--- src/rtl/lsu_mem_arbiter.sv ---
// Two-lane load/store arbiter onto a single-port RAM. Conflicts are served over
// two cycles with a stall; both lanes' load data are then returned together.
module lsu_mem_arbiter #(
    parameter int ADDR_W = 32,
    parameter int DATA_W = 32
) (
    input  logic              clk,
    input  logic              rst,
    input  logic [ADDR_W-1:0] l0_wr_addr,
    input  logic [DATA_W-1:0] l0_wr_data,
    input  logic              l0_wr_en,
    input  logic [ADDR_W-1:0] l0_rd_addr,
    input  logic              l0_rd_en,
    output logic [DATA_W-1:0] l0_rd_data,
    input  logic [ADDR_W-1:0] l1_wr_addr,
    input  logic [DATA_W-1:0] l1_wr_data,
    input  logic              l1_wr_en,
    input  logic [ADDR_W-1:0] l1_rd_addr,
    input  logic              l1_rd_en,
    output logic [DATA_W-1:0] l1_rd_data,
    output logic [ADDR_W-1:0] ram_addr,
    output logic [DATA_W-1:0] ram_wr_data,
    output logic              ram_wr_en,
    output logic              ram_rd_en,
    input  logic [DATA_W-1:0] ram_rd_data,
    output logic              mem_stall
);

    typedef enum logic {IDLE, SECOND} state_t;

    state_t            state;
    logic              prio;
    logic              served;
    logic              rd_v;
    logic              rd_ln;
    logic              hold_v;
    logic              hold_ln;
    logic [DATA_W-1:0] hold_data;

    logic              act0, act1;
    logic              gnt_v, gnt_ln;
    logic              g_we, g_re;
    logic [ADDR_W-1:0] g_wa, g_ra;
    logic [DATA_W-1:0] g_wd;

    assign act0 = l0_wr_en | l0_rd_en;
    assign act1 = l1_wr_en | l1_rd_en;

    always_comb begin
        gnt_v     = 1'b0;
        gnt_ln    = 1'b0;
        mem_stall = 1'b0;
        if (!rst) begin
            case (state)
                IDLE: begin
                    if (act0 && act1) begin
                        gnt_v     = 1'b1;
                        gnt_ln    = prio;
                        mem_stall = 1'b1;
                    end else if (act0) begin
                        gnt_v  = 1'b1;
                        gnt_ln = 1'b0;
                    end else if (act1) begin
                        gnt_v  = 1'b1;
                        gnt_ln = 1'b1;
                    end
                end
                SECOND: begin
                    gnt_ln = ~served;
                    gnt_v  = served ? act0 : act1;
                end
                default: ;
            endcase
        end
    end

    assign g_we = gnt_ln ? l1_wr_en   : l0_wr_en;
    assign g_re = gnt_ln ? l1_rd_en   : l0_rd_en;
    assign g_wa = gnt_ln ? l1_wr_addr : l0_wr_addr;
    assign g_ra = gnt_ln ? l1_rd_addr : l0_rd_addr;
    assign g_wd = gnt_ln ? l1_wr_data : l0_wr_data;

    // A store wins over a load requested on the same lane in the same cycle.
    assign ram_wr_en   = gnt_v & g_we;
    assign ram_rd_en   = gnt_v & ~g_we & g_re;
    assign ram_addr    = !gnt_v ? '0 : (g_we ? g_wa : g_ra);
    assign ram_wr_data = ram_wr_en ? g_wd : '0;

    always_ff @(posedge clk or posedge rst) begin
        if (rst) begin
            state     <= IDLE;
            prio      <= 1'b0;
            served    <= 1'b0;
            rd_v      <= 1'b0;
            rd_ln     <= 1'b0;
            hold_v    <= 1'b0;
            hold_ln   <= 1'b0;
            hold_data <= '0;
        end else begin
            rd_v   <= ram_rd_en;
            rd_ln  <= gnt_ln;
            hold_v <= 1'b0;
            case (state)
                IDLE: begin
                    if (mem_stall) begin
                        served <= prio;
                        state  <= SECOND;
                    end
                end
                SECOND: begin
                    prio  <= ~served;
                    state <= IDLE;
                    // The first lane's load data arrives now; park it one cycle so
                    // it lines up with the second lane's data.
                    if (rd_v && (rd_ln == served)) begin
                        hold_v    <= 1'b1;
                        hold_ln   <= served;
                        hold_data <= ram_rd_data;
                    end
                end
                default: state <= IDLE;
            endcase
        end
    end

    assign l0_rd_data = (hold_v && !hold_ln) ? hold_data :
                        (rd_v && !rd_ln)     ? ram_rd_data : '0;
    assign l1_rd_data = (hold_v && hold_ln)  ? hold_data :
                        (rd_v && rd_ln)      ? ram_rd_data : '0;

endmodule

--- config.mk ---
export PLATFORM = asap7
export DESIGN_NAME = lsu_mem_arbiter
export DESIGN_NICKNAME = d
export VERILOG_FILES = /design/src/rtl/lsu_mem_arbiter.sv
export SDC_FILE = /design/constraint.sdc
export NUM_CORES = 1
export LEC_CHECK = 0
export BUFFER_PORTS_ARGS = -buffer_cell BUFx2_ASAP7_75t_R
export CORE_UTILIZATION = 47
export CORNER = TC
export CTS_CLUSTER_DIAMETER = 25
export DETAILED_ROUTE_END_ITERATION = 6
export PLACE_DENSITY = 0.88
export SYNTH_ARGS = -nofsm -noshare
export SYNTH_HDL_FRONTEND = slang
export SYNTH_SLANG_ARGS = --single-unit
--- constraint.sdc ---
# times in ps, capacitances in fF
create_clock -name clk -period 1240 [get_ports clk]
set_input_delay 186 -clock clk [delete_from_list [all_inputs] [get_ports clk]]
set_output_delay 186 -clock clk [all_outputs]
set_load 2 [all_outputs]
* Word level (Yosys, flattened, before mapping) *
Cells that the tools add are included.

word-level totals
  register bits = 39
  latch bits = 0
  bits in writable memories = 0
  bits in read-only memories = 0
  bits of input ports = 230
  output and inout bits = 131
  word-level logic and storage cells = 56
  memories kept = 0

cells by class
  add/sub/neg operators = 0
  multiply operators = 0
  div/mod/pow operators = 0
  $lt $le $gt $ge = 0
  equality and inequality tests = 1
  shifts and indexed selects = 0
  mux-type cells = 29
  bitwise gates (word level) = 8
  reduce and logical (&&, ||, !) cells = 10

operator list
  operator                            number
  2-to-1 mux 32 bit                   10
  2-to-1 mux 1 bit                    16
  logical AND 1 bit                   6
  one-hot mux 1 bit (2 select lines)  3
  AND reduction 2 bit                 2
  bitwise AND 1 bit                   3
  inverter 1 bit                      3
  logical NOT 1 bit                   2
  bitwise OR 1 bit                    2
  == test 1 bit                       1

* Depth between registers and ports, before layout *
Gate-level depths: netlist of run 1.

  depth after elaboration = 10
  depth in mapped cells = 8
  gate-level depth less buffers = 6

* Least setup slack after synthesis of run 1 *
No wires, ideal clock.

  path type = input to output
  from = input rst
  to = output ram_addr[10]
  arrival time = 488.6 ps
  setup slack = 565.4 ps
  cell stages on the path = 6
  path buffers = 2
  path through = INVx1 -> OA211x2 -> OA211x2 -> BUFx6f -> BUFx6f -> AO22x2

on the way
  longest elaborated chain between the ends = 4
  elaborated cells between the ends (all ways) = 7
  classes of those cells = mux (7)

ends and longest elaborated chain
  element                                    RTL line  RTL
  from (decl)                                8         input logic rst,
  2-to-1 mux 1 bit                           53        if (!rst) begin
  2-to-1 mux 32 bit (tied with other cells)  80        assign g_ra = gnt_ln ? l1_rd_addr : l0_rd_addr;
  2-to-1 mux 32 bit                          86        assign ram_addr = !gnt_v ? '0 : (g_we ? g_wa : g_ra);
  2-to-1 mux 32 bit *                        86
  to (decl)                                  21        output logic [ADDR_W-1:0] ram_addr,

Mark *: on every way between the ends. The rest lies on a longest branch, timed or not.

* Worst setup path after layout of run 1 *
  from = input rst
  to = output ram_addr[22]

Same word-level chain as after synthesis.

==> key figures, run 1 <==
CTS
  – Cts hold-fix bufs: 0
  – Cts bufs inserted: 5
  – Clock buffer depth: 2
  – Clock slew at reported path FFs: 22 ps
  – Setup bufs post-CTS: 0
  – H-tree levels: 2
  – Clk root buf: BUFx4
  – Worst-skew pair later-pin latency: 56 ps
  – Cts repair resizes: 0
  – CTS sink cnt: 39
  – CTS tree: built

Power
  – Peak VDD IR: 0.9953 mV
  – Switching Power: 83.00 uW
  – Overall Power: 227.0 uW
  – Lkg Pwr: 80.44 nW
  – Net Sw Frac: 0.3656
  – Part of the power in registers: 0.299
  – Pint: 144.0 uW
  – P per Cell Area: 2514 mW/mm^2
  – Comb power frac: 0.589
  – Clock Power Share: 0.111

Worst hold path
  – Hold depth: 1
  – Beginning of the worst hold path: served
  – Worst hold path class: flip-flop to flip-flop

Die
  – Initial Util: 0.4869
  – Core ar.: 131.7 sq um
  – Die W: 13.68 microns
  – Die height: 13.68 microns
  – I/O Pins: 361
  – Die ar.: 187.1 sq um
  – Cell row count: 42

STA
  – Final hold vios: 0
  – RSZ-0062 raised after global routing: no
  – Fin Setup TNS: 0 ps
  – Fmax: 1198 MHz
  – Fin crit period: 834.7 ps
  – Worst slew margin: 0.2444
  – Worst slew pin tran: 241.8 ps
  – Setup-failing EPs final: 0
  – Final Cycle Share: 0.6731
  – Clock Skew: 2.604 ps
  – Max-slew violations: 0
  – Final WS setup: 405.3 ps

GRT
  – M3 Use GR: 0.2640
  – Total gr overflow: 0
  – Routing usage on M4: 0.1101
  – First-pass GRT wire length: 3264 microns
  – Busiest layer in global routing: M3
  – Vias in the first global route: 6,557
  – GR Util All Layers: 0.1379
  – M2 usage: 0.2380
  – Largest net degree at the start of global routing: 98

Critical path
  – Setup Crit Path Kind: primary input to output pin
  – CP Capture Type: output pin
  – Reg2reg path depth: 4
  – R2R Path Start: served
  – Max Fanout on Critical Path: 66
  – Data required, critical path: 1054 ps
  – Critical Path AT: 649 ps
  – Worst setup SP type: primary input
  – Start point of the critical path: rst

Detailed routing
  – Routed vias/inst: 7.142
  – Antenna viol nets, final: 0
  – Vias: 7,042
  – 1st-pass router iterations: 4
  – Routed wire length: 2218 microns
  – DRC viols: 0
  – First-iteration detailed-routing DRC count: 231
  – WL/cell: 2.249 microns

Placed design
  – Detailed Place HPWL: 1781 microns
  – GPL Wtd Cong: 0.6465
  – PortBufs: 360
  – Setup WS pre-CTS: 445.3 ps

Synth
  – Synthesis Warnings: 1
  – Post-synthesis adder-cell area fraction: 0
  – Cells after Synth: 557
  – Compound-Gate Fraction of Synth Area: 0.5044
  – Register area share after synthesis: 0.2306
  – #FFs+latches synth: 39
  – Simple-Gate Fraction of Synth Area: 0.1487
  – Syn_area_per_cell: 0.1151 sq um
  – Cell Area, Synth: 64.11 sq um
  – Xor and xnor area share after synthesis: 0.002502
  – Largest family of logic cells by synthesized area: compound AO/OA/AOI/OAI gates
  – Post-synth cell types: 23

Finish
  – Ant diodes: 0
  – Filler cell count: 737
  – Nets: 1,131
  – Fraction of layout cells with a size suffix above 1: 0.7084
  – Area grow syn2layout: 40.85%

Run
  – Maxcap violations: 0

Outcome
  – Status: complete, no violations
## cells in the mapped netlist, drive strengths merged
master	number	share of area
AOI22	2	0.0045
OR2	34	0.048
XNOR2	1	0.0025
BUF	64	0.084
DFFASRHQN	39	0.23
OA211	5	0.0091
NAND2	4	0.0055
TIEHI	1	0.00068
INV	42	0.029
AO22	32	0.072
NOR2	2	0.0027
OA21	133	0.21
AND2	65	0.089
OAI21	1	0.0018
OR3	3	0.0041
AO21	65	0.089
AO32	64	0.12
## worst max-delay path: stages
cell and delay (ps):
BUFx2 87, INVx1 24, BUFx3 58, OA211x2 68
OA21x2 72, AO22x2 57, BUFx2 23
## state kept, by name, summed over array words and instances (netlist names)
| register | cells |
|---|---|
| served | 1 |
| hold_ln | 1 |
| state | 1 |
| rd_ln | 1 |
| hold_v | 1 |
| hold_data | 32 |
| prio | 1 |
| rd_v | 1 |
## metal layers
layer | wire (microns) | vias up
M1 | - | 2684
M2 | 581 | 3415
M4 | 459 | 198
M3 | 959 | 743
M6 | 0 | 0
M7 | 0 | -
M5 | 217 | 2
## placed cells by master (no fill, tap or decap)
cell	Yosys	layout
OA21x2	133	133
AND2x2	65	65
NOR2x1	2	2
INVx3	1	1
OAI21x1	1	1
BUFx8	0	2
BUFx2	47	360
BUFx4	0	5
OA211x2	5	5
OR2x6	1	1
AO22x2	29	29
OR3x1	3	3
AO22x1	3	3
OR2x2	33	33
AOI22x1	2	2
DFFASRHQNx1	39	39
NAND2x1	4	4
XNOR2x2	1	1
AO32x1	64	64
INVx4	0	1
TIEHIx1	1	39
INVx1	41	41
BUFx3	11	3
AO21x1	65	65
## logic make-up after synthesis
family | Yosys count
AOI/OAI and AO/OA | 302
and+or+nand+nor | 108
buffers and inverters | 106
DFF | 39
xor gates and xnor gates | 1
other | 1
## power groups by stage
stage	combinational [mW]	clock [mW]	sequential (mW)
floorplan	0.105	0	0.0675
finish	0.134	0.0253	0.0680
CTS	0.133	0.0256	0.0680
global placement	0.132	0	0.0689
global route	0.139	0.0265	0.0688
detailed placement	0.132	0	0.0692
## final timing paths
check | slack, ps | to
max | 405 | ram_addr[22]
max reg2reg | 775 | hold_data[15]
max in group asynchronous | 926 | hold_data[12]
min in group asynchronous | 260 | hold_data[23]
min | 72 | hold_ln
min reg2reg | 72 | hold_ln
## through the flow
step           instances    util  hold slack, ps  instance area (sq um)
2_1_floorplan        595       -           70.34                  65.77
3_3_place_gp         978  0.6786           74.20                  89.35
3_5_place_dp         978  0.6786           74.37                  89.35
4_1_cts              986  0.6858           71.76                  90.29
5_1_grt              986  0.6858           75.49                  90.29
6_report             986  0.6858           72.02                  90.29
## cell type report
| class | instances | area [sq um] | area share |
|---|---|---|---|
| clock buffers | 7 | 0.8602 | 0.009527 |
| flip-flops and latches | 39 | 14.78 | 0.1637 |
| inverters | 42 | 1.866 | 0.02067 |
| tie cells | 39 | 1.706 | 0.01889 |
| multi-input cells | 411 | 42.03 | 0.4655 |
| well taps | 84 | 2.449 | 0.02713 |
| clock inverters | 1 | 0.08748 | 0.0009688 |
| repair buffers | 363 | 26.51 | 0.2936 |
Power figures use the tool's default switching activity.
==> inputs of run 2 (changes only) <==
--- a/config.mk
+++ b/config.mk
@@ -6,11 +6,11 @@
 export NUM_CORES = 1
 export LEC_CHECK = 0
 export BUFFER_PORTS_ARGS = -buffer_cell BUFx2_ASAP7_75t_R
-export CORE_UTILIZATION = 47
+export CORE_UTILIZATION = 40
 export CORNER = TC
 export CTS_CLUSTER_DIAMETER = 25
 export DETAILED_ROUTE_END_ITERATION = 6
-export PLACE_DENSITY = 0.88
+export PLACE_DENSITY = 0.8
 export SYNTH_ARGS = -nofsm -noshare
 export SYNTH_HDL_FRONTEND = slang
 export SYNTH_SLANG_ARGS = --single-unit
==> constraint.sdc (replaced) <==
# times in ps, capacitances in fF
create_clock -name clk -period 740 [get_ports clk]
set_input_delay 111 -clock clk [delete_from_list [all_inputs] [get_ports clk]]
set_output_delay 111 -clock clk [all_outputs]
set_load 2 [all_outputs]
==> run 2 against run 1 <==
Final cell count is 1.0% higher. Power grew 68%. Wire length fell by 1.5%. Non-clock buffer count grew 2. Critical endpoint is now ram_addr[30]. Clock skew rose by 0.91 ps. First-iteration DRC count up 4.8%. Core utilization is 11 points lower. Worst hold slack improved by 2.2 ps. Count of clock-buffer cells in the layout did not move.
==> key figures, run 2 (synthesis results as in run 1) <==
Outcome
  – Status: complete, no violations

GRT
  – Total gr overflow: 0 (unchanged)
  – Largest net degree at the start of global routing: 98 (unchanged)
  – M3 Use GR: 0.2062 (-0.05778)
  – GR Util All Layers: 0.1172 (-0.02072)
  – Routing usage on M4: 0.09287 (-0.01725)
  – Vias in the first global route: 6,559 (+0.031%)
  – First-pass GRT wire length: 3264 microns (unchanged)
  – Busiest layer in global routing: M2
  – M2 usage: 0.2284 (-0.009690)

Critical path
  – R2R Path Start: served
  – CP Capture Type: output pin
  – Reg2reg end: hold_data[10]
  – Reg2reg path depth: 4 (unchanged)
  – Stages on the worst setup path: 7 (unchanged)
  – Buf/Inv on CP: 2 (-2)
  – Worst setup SP type: flip-flop
  – Flop2flop setup slack: 287 ps (-488 ps)
  – Max Fanout on Critical Path: 66 (unchanged)
  – Slowest stage delay, CP: 87 ps (about the same)
  – Critical Path End: ram_addr[30]
  – Top Family by Delay on Critical Path: compound AO/OA/AOI/OAI gates
  – Data required, critical path: 629 ps (-425 ps)
  – CP cell instances: OA21x2 > AOI22x1 > BUFx3 > NOR2x1 > OA21x2 > AO22x2 > BUFx2
  – Critical Path AT: 493 ps (-156 ps)
  – Slowest cell on the critical path: OA21x2
  – Start point of the critical path: state
  – Setup Crit Path Kind: flip-flop to output pin
  – Cell mode on critical path: OA21x2

Finish
  – Filler cell count: 845 (+15%)
  – Most common cell after layout, fill and taps aside: BUFx2
  – Multi-input gate area: 42.03 sq um (unchanged)
  – Util after Layout: 0.5805 (-0.1053)
  – Area grow syn2layout: 41.51%
  – Top reg by flops: hold_data
  – Flip-flop and latch area: 14.78 sq um (unchanged)
  – Fraction of layout cells with a size suffix above 1: 0.7091 (about the same)
  – Commonest cells after routing, fill and taps aside: 360 x BUFx2, 133 x OA21x2, 65 x AO21x1, 65 x AND2x2, 64 x AO32x1
  – Nets: 1,133 (+0.18%)
  – Max FFs per register: 32 (unchanged)
  – Ant diodes: 0 (unchanged)

Detailed routing
  – Routed vias/inst: 7.178 (+0.50%)
  – WL/cell: 2.194 microns (-2.5%)
  – DRC viols: 0 (unchanged)
  – First-iteration detailed-routing DRC count: 242 (+4.8%)
  – Vias: 7,149 (+1.5%)
  – Routed wire length: 2185 microns (-1.5%)
  – 1st-pass router iterations: 4 (unchanged)
  – Antenna viol nets, final: 0 (unchanged)

Placed design
  – Setup WS pre-CTS: 153.6 ps (-291.8 ps)
  – Detailed Place HPWL: 1723 microns (-3.3%)
  – PortBufs: 360 (unchanged)
  – GPL Wtd Cong: 0.6498 (+0.51%)

STA
  – Final hold vios: 0 (unchanged)
  – Clock Skew: 3.515 ps (+0.9106 ps)
  – Final WS setup: 135.9 ps (-269.4 ps)
  – Worst slew pin tran: 254.0 ps (+12.17 ps)
  – Max-slew violations: 0 (unchanged)
  – Worst slew margin: 0.2063 (-0.03804)
  – Fin Setup TNS: 0 ps (unchanged)
  – RSZ-0062 raised after global routing: no
  – Final Cycle Share: 0.8164
  – Fin crit period: 604.1 ps
  – Setup-failing EPs final: 0 (unchanged)
  – Fmax: 1655 MHz

Die
  – Die ar.: 214.9 sq um (+15%)
  – Die height: 14.66 microns (+7.2%)
  – I/O Pins: 361 (unchanged)
  – Die W: 14.66 microns (+7.2%)
  – Cell row count: 46 (+9.5%)
  – Initial Util: 0.4102 (-0.07669)
  – Core ar.: 156.3 sq um (+19%)

CTS
  – Cts hold-fix bufs: 0 (unchanged)
  – CTS tree: built
  – Clock slew at reported path FFs: 23 ps (about the same)
  – Cts repair resizes: 0 (unchanged)
  – Setup bufs post-CTS: 0 (unchanged)
  – Worst-skew pair later-pin latency: 55 ps (about the same)
  – Clk root buf: BUFx4
  – H-tree levels: 2 (unchanged)
  – Cts bufs inserted: 5 (unchanged)
  – CTS sink cnt: 39 (unchanged)
  – Clock buffer depth: 2 (unchanged)

Power
  – Peak VDD IR: 1.438 mV (+44%)
  – Lkg Pwr: 80.79 nW (+0.43%)
  – P per Cell Area: 4206 mW/mm^2 (+67%)

Run
  – Maxcap violations: 0 (unchanged)

Worst hold path
  – Worst hold path class: flip-flop to flip-flop
==> run 2: cell count changes in the layout (fill, tap and decap cells not counted), sizes merged <==
cell / change
BUF: +2
==> run 2: worst min-delay path by stage <==
stage | cells past startpoint | slack (ps) | startpoint | end
2_1_floorplan | 2 | 70 | served | hold_ln
3_3_place_gp | 2 | 74 | hold_data[5] | hold_data[5]
3_5_place_dp | 2 | 75 | hold_data[3] | hold_data[3]
4_1_cts | 2 | 74 | hold_data[3] | hold_data[3]
5_1_grt | 2 | 75 | hold_data[22] | hold_data[22]
6_report | 2 | 74 | hold_data[30] | hold_data[30]
==> run 2: tightest hold or removal path: stages (launching register included) <==
cell and delay [ps]:
DFFASRHQNx1 55, INVx1 12, OA21x2 24
==> run 2: metal layers <==
| metal | wire (microns) | part of all wire | up-vias |
|---|---|---|---|
| M7 | 0 | 0 | - |
| M6 | 0 | 0 | 0 |
| M5 | 188 | 0.086 | 0 |
| M4 | 467 | 0.21 | 195 |
| M3 | 903 | 0.41 | 801 |
| M2 | 626 | 0.29 | 3465 |
| M1 | - | - | 2688 |
==> run 2: where the power goes <==
group	internal, mW	leakage [nW]	total (mW)	switching [mW]
Clock	0.0229	1.22	0.0428	0.0199
Sequential	0.103	6.95	0.113	0.0103
Combinational	0.117	72.6	0.226	0.109
==> run 2: final cells by class <==
cell class / instances / area share
Tap cell: 92 / 0.02957
Inverter: 42 / 0.02057
Timing Repair Buffer: 365 / 0.2941
Clock buffer: 7 / 0.009804
Clock inverter: 1 / 0.0008036
Sequential cell: 39 / 0.1630
Multi-Input combinational cell: 411 / 0.4634
Tie cell: 39 / 0.01880
==> run 2: per-stage QoR <==
step	instances	hold slack, ps	area (sq um)	power [mW]
finish	996	74.23	90.72	0.3816
global route	996	75.46	90.72	0.3947
CTS	996	74.09	90.72	0.3811
detailed placement	988	74.54	89.75	0.3385
global placement	988	74.01	89.75	0.3367
floorplan	595	70.34	65.77	0.2890
==> inputs of run 3 (changes only) <==
--- a/config.mk
+++ b/config.mk
@@ -6,11 +6,11 @@
 export NUM_CORES = 1
 export LEC_CHECK = 0
 export BUFFER_PORTS_ARGS = -buffer_cell BUFx2_ASAP7_75t_R
-export CORE_UTILIZATION = 40
+export CORE_UTILIZATION = 44
 export CORNER = TC
 export CTS_CLUSTER_DIAMETER = 25
 export DETAILED_ROUTE_END_ITERATION = 6
-export PLACE_DENSITY = 0.8
+export PLACE_DENSITY = 0.84
 export SYNTH_ARGS = -nofsm -noshare
 export SYNTH_HDL_FRONTEND = slang
 export SYNTH_SLANG_ARGS = --single-unit
==> constraint.sdc (replaced) <==
# times in ps, capacitances in fF
create_clock -name clk -period 600 [get_ports clk]
set_input_delay 90 -clock clk [delete_from_list [all_inputs] [get_ports clk]]
set_output_delay 90 -clock clk [all_outputs]
set_load 2 [all_outputs]
==> run 3 against run 2 <==
Worst setup slack got worse by 83 ps. Critical path type unchanged. Sequential cell count unchanged. Cell area unchanged. Clock skew decreased by 0.14 ps. Non-clock buffer count increased by 4. Largest cell class unchanged. Register-to-register slack got worse by 77 ps. Die area decreased by 7.9%. Core utilization increased by 5.4 points. Wire length increased by 4.7%. Global-route usage increased by 1.7 points. Count of clock-buffer cells in the layout decreased by 1. Worst hold slack got worse by 2.7 ps.
==> key figures, run 3 (synthesis results as in run 1) <==
Detailed routing
  – Antenna viol nets, final: 0 (unchanged)
  – Wire length on M3: 960 microns (+6.3%)
  – Routed vias/inst: 7.172 (about the same)
  – M4 WL post-DR: 527 microns (+13%)
  – First-iteration detailed-routing DRC count: 258 (+6.6%)
  – 1st-pass router iterations: 4 (unchanged)
  – DRT M2 WL: 630 microns (+0.64%)
  – WL/cell: 2.296 microns (+4.7%)
  – Routed wire length: 2287 microns (+4.7%)
  – DRC viols: 0 (unchanged)
  – Vias: 7,143 (-0.084%)

STA
  – Worst slew pin tran: 248.3 ps (-5.631 ps)
  – Fin crit period: 546.8 ps
  – Hold WS: 71.56 ps (-2.673 ps)
  – Fin Setup TNS: 0 ps (unchanged)
  – Worst slew margin: 0.2239 (+0.01760)
  – Clock Skew: 3.377 ps (-0.1379 ps)
  – Final hold vios: 0 (unchanged)
  – RSZ-0062 raised after global routing: no
  – Max-slew violations: 0 (unchanged)
  – Fmax: 1829 MHz
  – Setup-failing EPs final: 0 (unchanged)
  – Final Cycle Share: 0.9113

Critical path
  – Max Fanout on Critical Path: 65 (-1.5%)
  – Worst setup SP type: flip-flop
  – Setup Crit Path Kind: flip-flop to output pin
  – CP Capture Type: output pin
  – Data required, critical path: 510 ps (-119 ps)
  – Critical Path AT: 457 ps (-36 ps)

Die
  – I/O Pins: 361 (unchanged)
  – Die height: 14.07 microns (-4.0%)
  – Cell row count: 44 (-4.3%)
  – Core ar.: 143.1 sq um (-8.5%)
  – Die ar.: 198.0 sq um (-7.9%)
  – Initial Util: 0.4481 (+0.03788)
  – Die W: 14.07 microns (-4.0%)

Power
  – Pint: 289.0 uW (+19%)
  – Clock Power Share: 0.094 (-0.018)
  – Switching Power: 173.2 uW (+25%)
  – P per Cell Area: 5096 mW/mm^2 (+21%)
  – Comb power frac: 0.606 (+0.014)
  – Net Sw Frac: 0.3747 (+0.01021)
  – Peak VDD IR: 1.678 mV (+17%)
  – Lkg Pwr: 80.98 nW (+0.24%)
  – Part of the power in registers: 0.300 (+0.004)

Finish
  – Top reg by flops: hold_data
  – Fraction of layout cells with a size suffix above 1: 0.7104 (+0.001282)
  – Ant diodes: 0 (unchanged)
  – Nets: 1,137 (+0.35%)
  – Most common cell after layout, fill and taps aside: BUFx2
  – Area grow syn2layout: 41.51% (unchanged)
  – Commonest cells after routing, fill and taps aside: 361 x BUFx2, 133 x OA21x2, 65 x AO21x1, 65 x AND2x2, 64 x AO32x1
  – Max FFs per register: 32 (unchanged)

Placed design
  – GPL Wtd Cong: 0.6468 (-0.46%)
  – PortBufs: 360 (unchanged)
  – Detailed Place HPWL: 1854 microns (+7.6%)

CTS
  – Cts hold-fix bufs: 0 (unchanged)
  – Clock slew at reported path FFs: 23 ps (about the same)
  – H-tree levels: 2 (unchanged)
  – CTS sink cnt: 39 (unchanged)
  – Cts bufs inserted: 5 (unchanged)
  – Clk root buf: BUFx4
  – CTS tree: built
  – Setup bufs post-CTS: 0 (unchanged)
  – Cts repair resizes: 0 (unchanged)
  – Worst-skew pair later-pin latency: 56 ps (about the same)
  – Clock buffer depth: 2 (unchanged)

GRT
  – Vias in the first global route: 6,461 (-1.5%)
  – Total gr overflow: 0 (unchanged)
  – Largest net degree at the start of global routing: 66 (-33%)
  – First-pass GRT wire length: 3385 microns (+3.7%)
  – GR Util All Layers: 0.1342 (+0.01702)

Outcome
  – Status: complete, no violations

Worst hold path
  – Worst hold path class: primary input to flip-flop

Run
  – Maxcap violations: 0 (unchanged)
[run 3: worst paths after layout]
path / cells after the start / to / slack, ps / from
worst min-delay path: 3 / hold_data[28] / 72 / ram_rd_data[28]
max in group asynchronous: 3 / hold_data[23] / 486 / rst
min in group asynchronous: 3 / hold_data[0] / 80 / rst
worst max register to register: 5 / hold_data[8] / 210 / served
worst min register to register: 2 / hold_ln / 73 / rd_v
worst max-delay path: 6 / ram_addr[10] / 53 / state
[run 3: area by class of cell]
| cell class | instances | area (sq um) |
|---|---|---|
| multi-input cells | 411 | 42.03 |
| clock buffers | 6 | 0.5832 |
| well taps | 88 | 2.566 |
| inverters | 42 | 1.866 |
| fillers | 821 | 52.34 |
| flip-flops and latches | 39 | 14.78 |
| repair buffers | 369 | 27.03 |
| clock inverters | 2 | 0.1458 |
| tie cells | 39 | 1.706 |
[run 3: per-stage QoR]
stage	worst slack, ps	power, mW	util	std cells	instance area, sq um
floorplan	117.4	0.3565	-	595	65.77
detailed placement	93.46	0.4190	0.6290	988	89.99
global route	36.56	0.4784	0.6341	996	90.72
finish	53.19	0.4623	0.6341	996	90.72
global placement	94.42	0.4166	0.6290	988	89.99
CTS	49.86	0.4617	0.6341	996	90.72
[run 3: power groups by stage]
stage / Combinational, mW / Sequential [mW] / Clock, mW
after floorplan: 0.217 / 0.140 / 0
after global placement: 0.276 / 0.141 / 0
after detailed placement: 0.277 / 0.142 / 0
after CTS: 0.278 / 0.139 / 0.0441
after global routing: 0.292 / 0.141 / 0.0459
final: 0.280 / 0.139 / 0.0433
[run 3: worst max-delay path: stages, from the launching register on]
cell and delay (ps):
DFFASRHQNx1 86, OA21x2 32, AOI22x1 29, BUFx3 72, OA211x2 101, AO22x2 43
BUFx2 22
[run 3: per-layer routing]
metal / track usage / vias up
M1: - / 2696
M2: 0.2583 / 3432
M3: 0.2350 / 813
M4: 0.1180 / 200
M5: 0.05702 / 2
M6: 0 / 0
M7: 0 / -
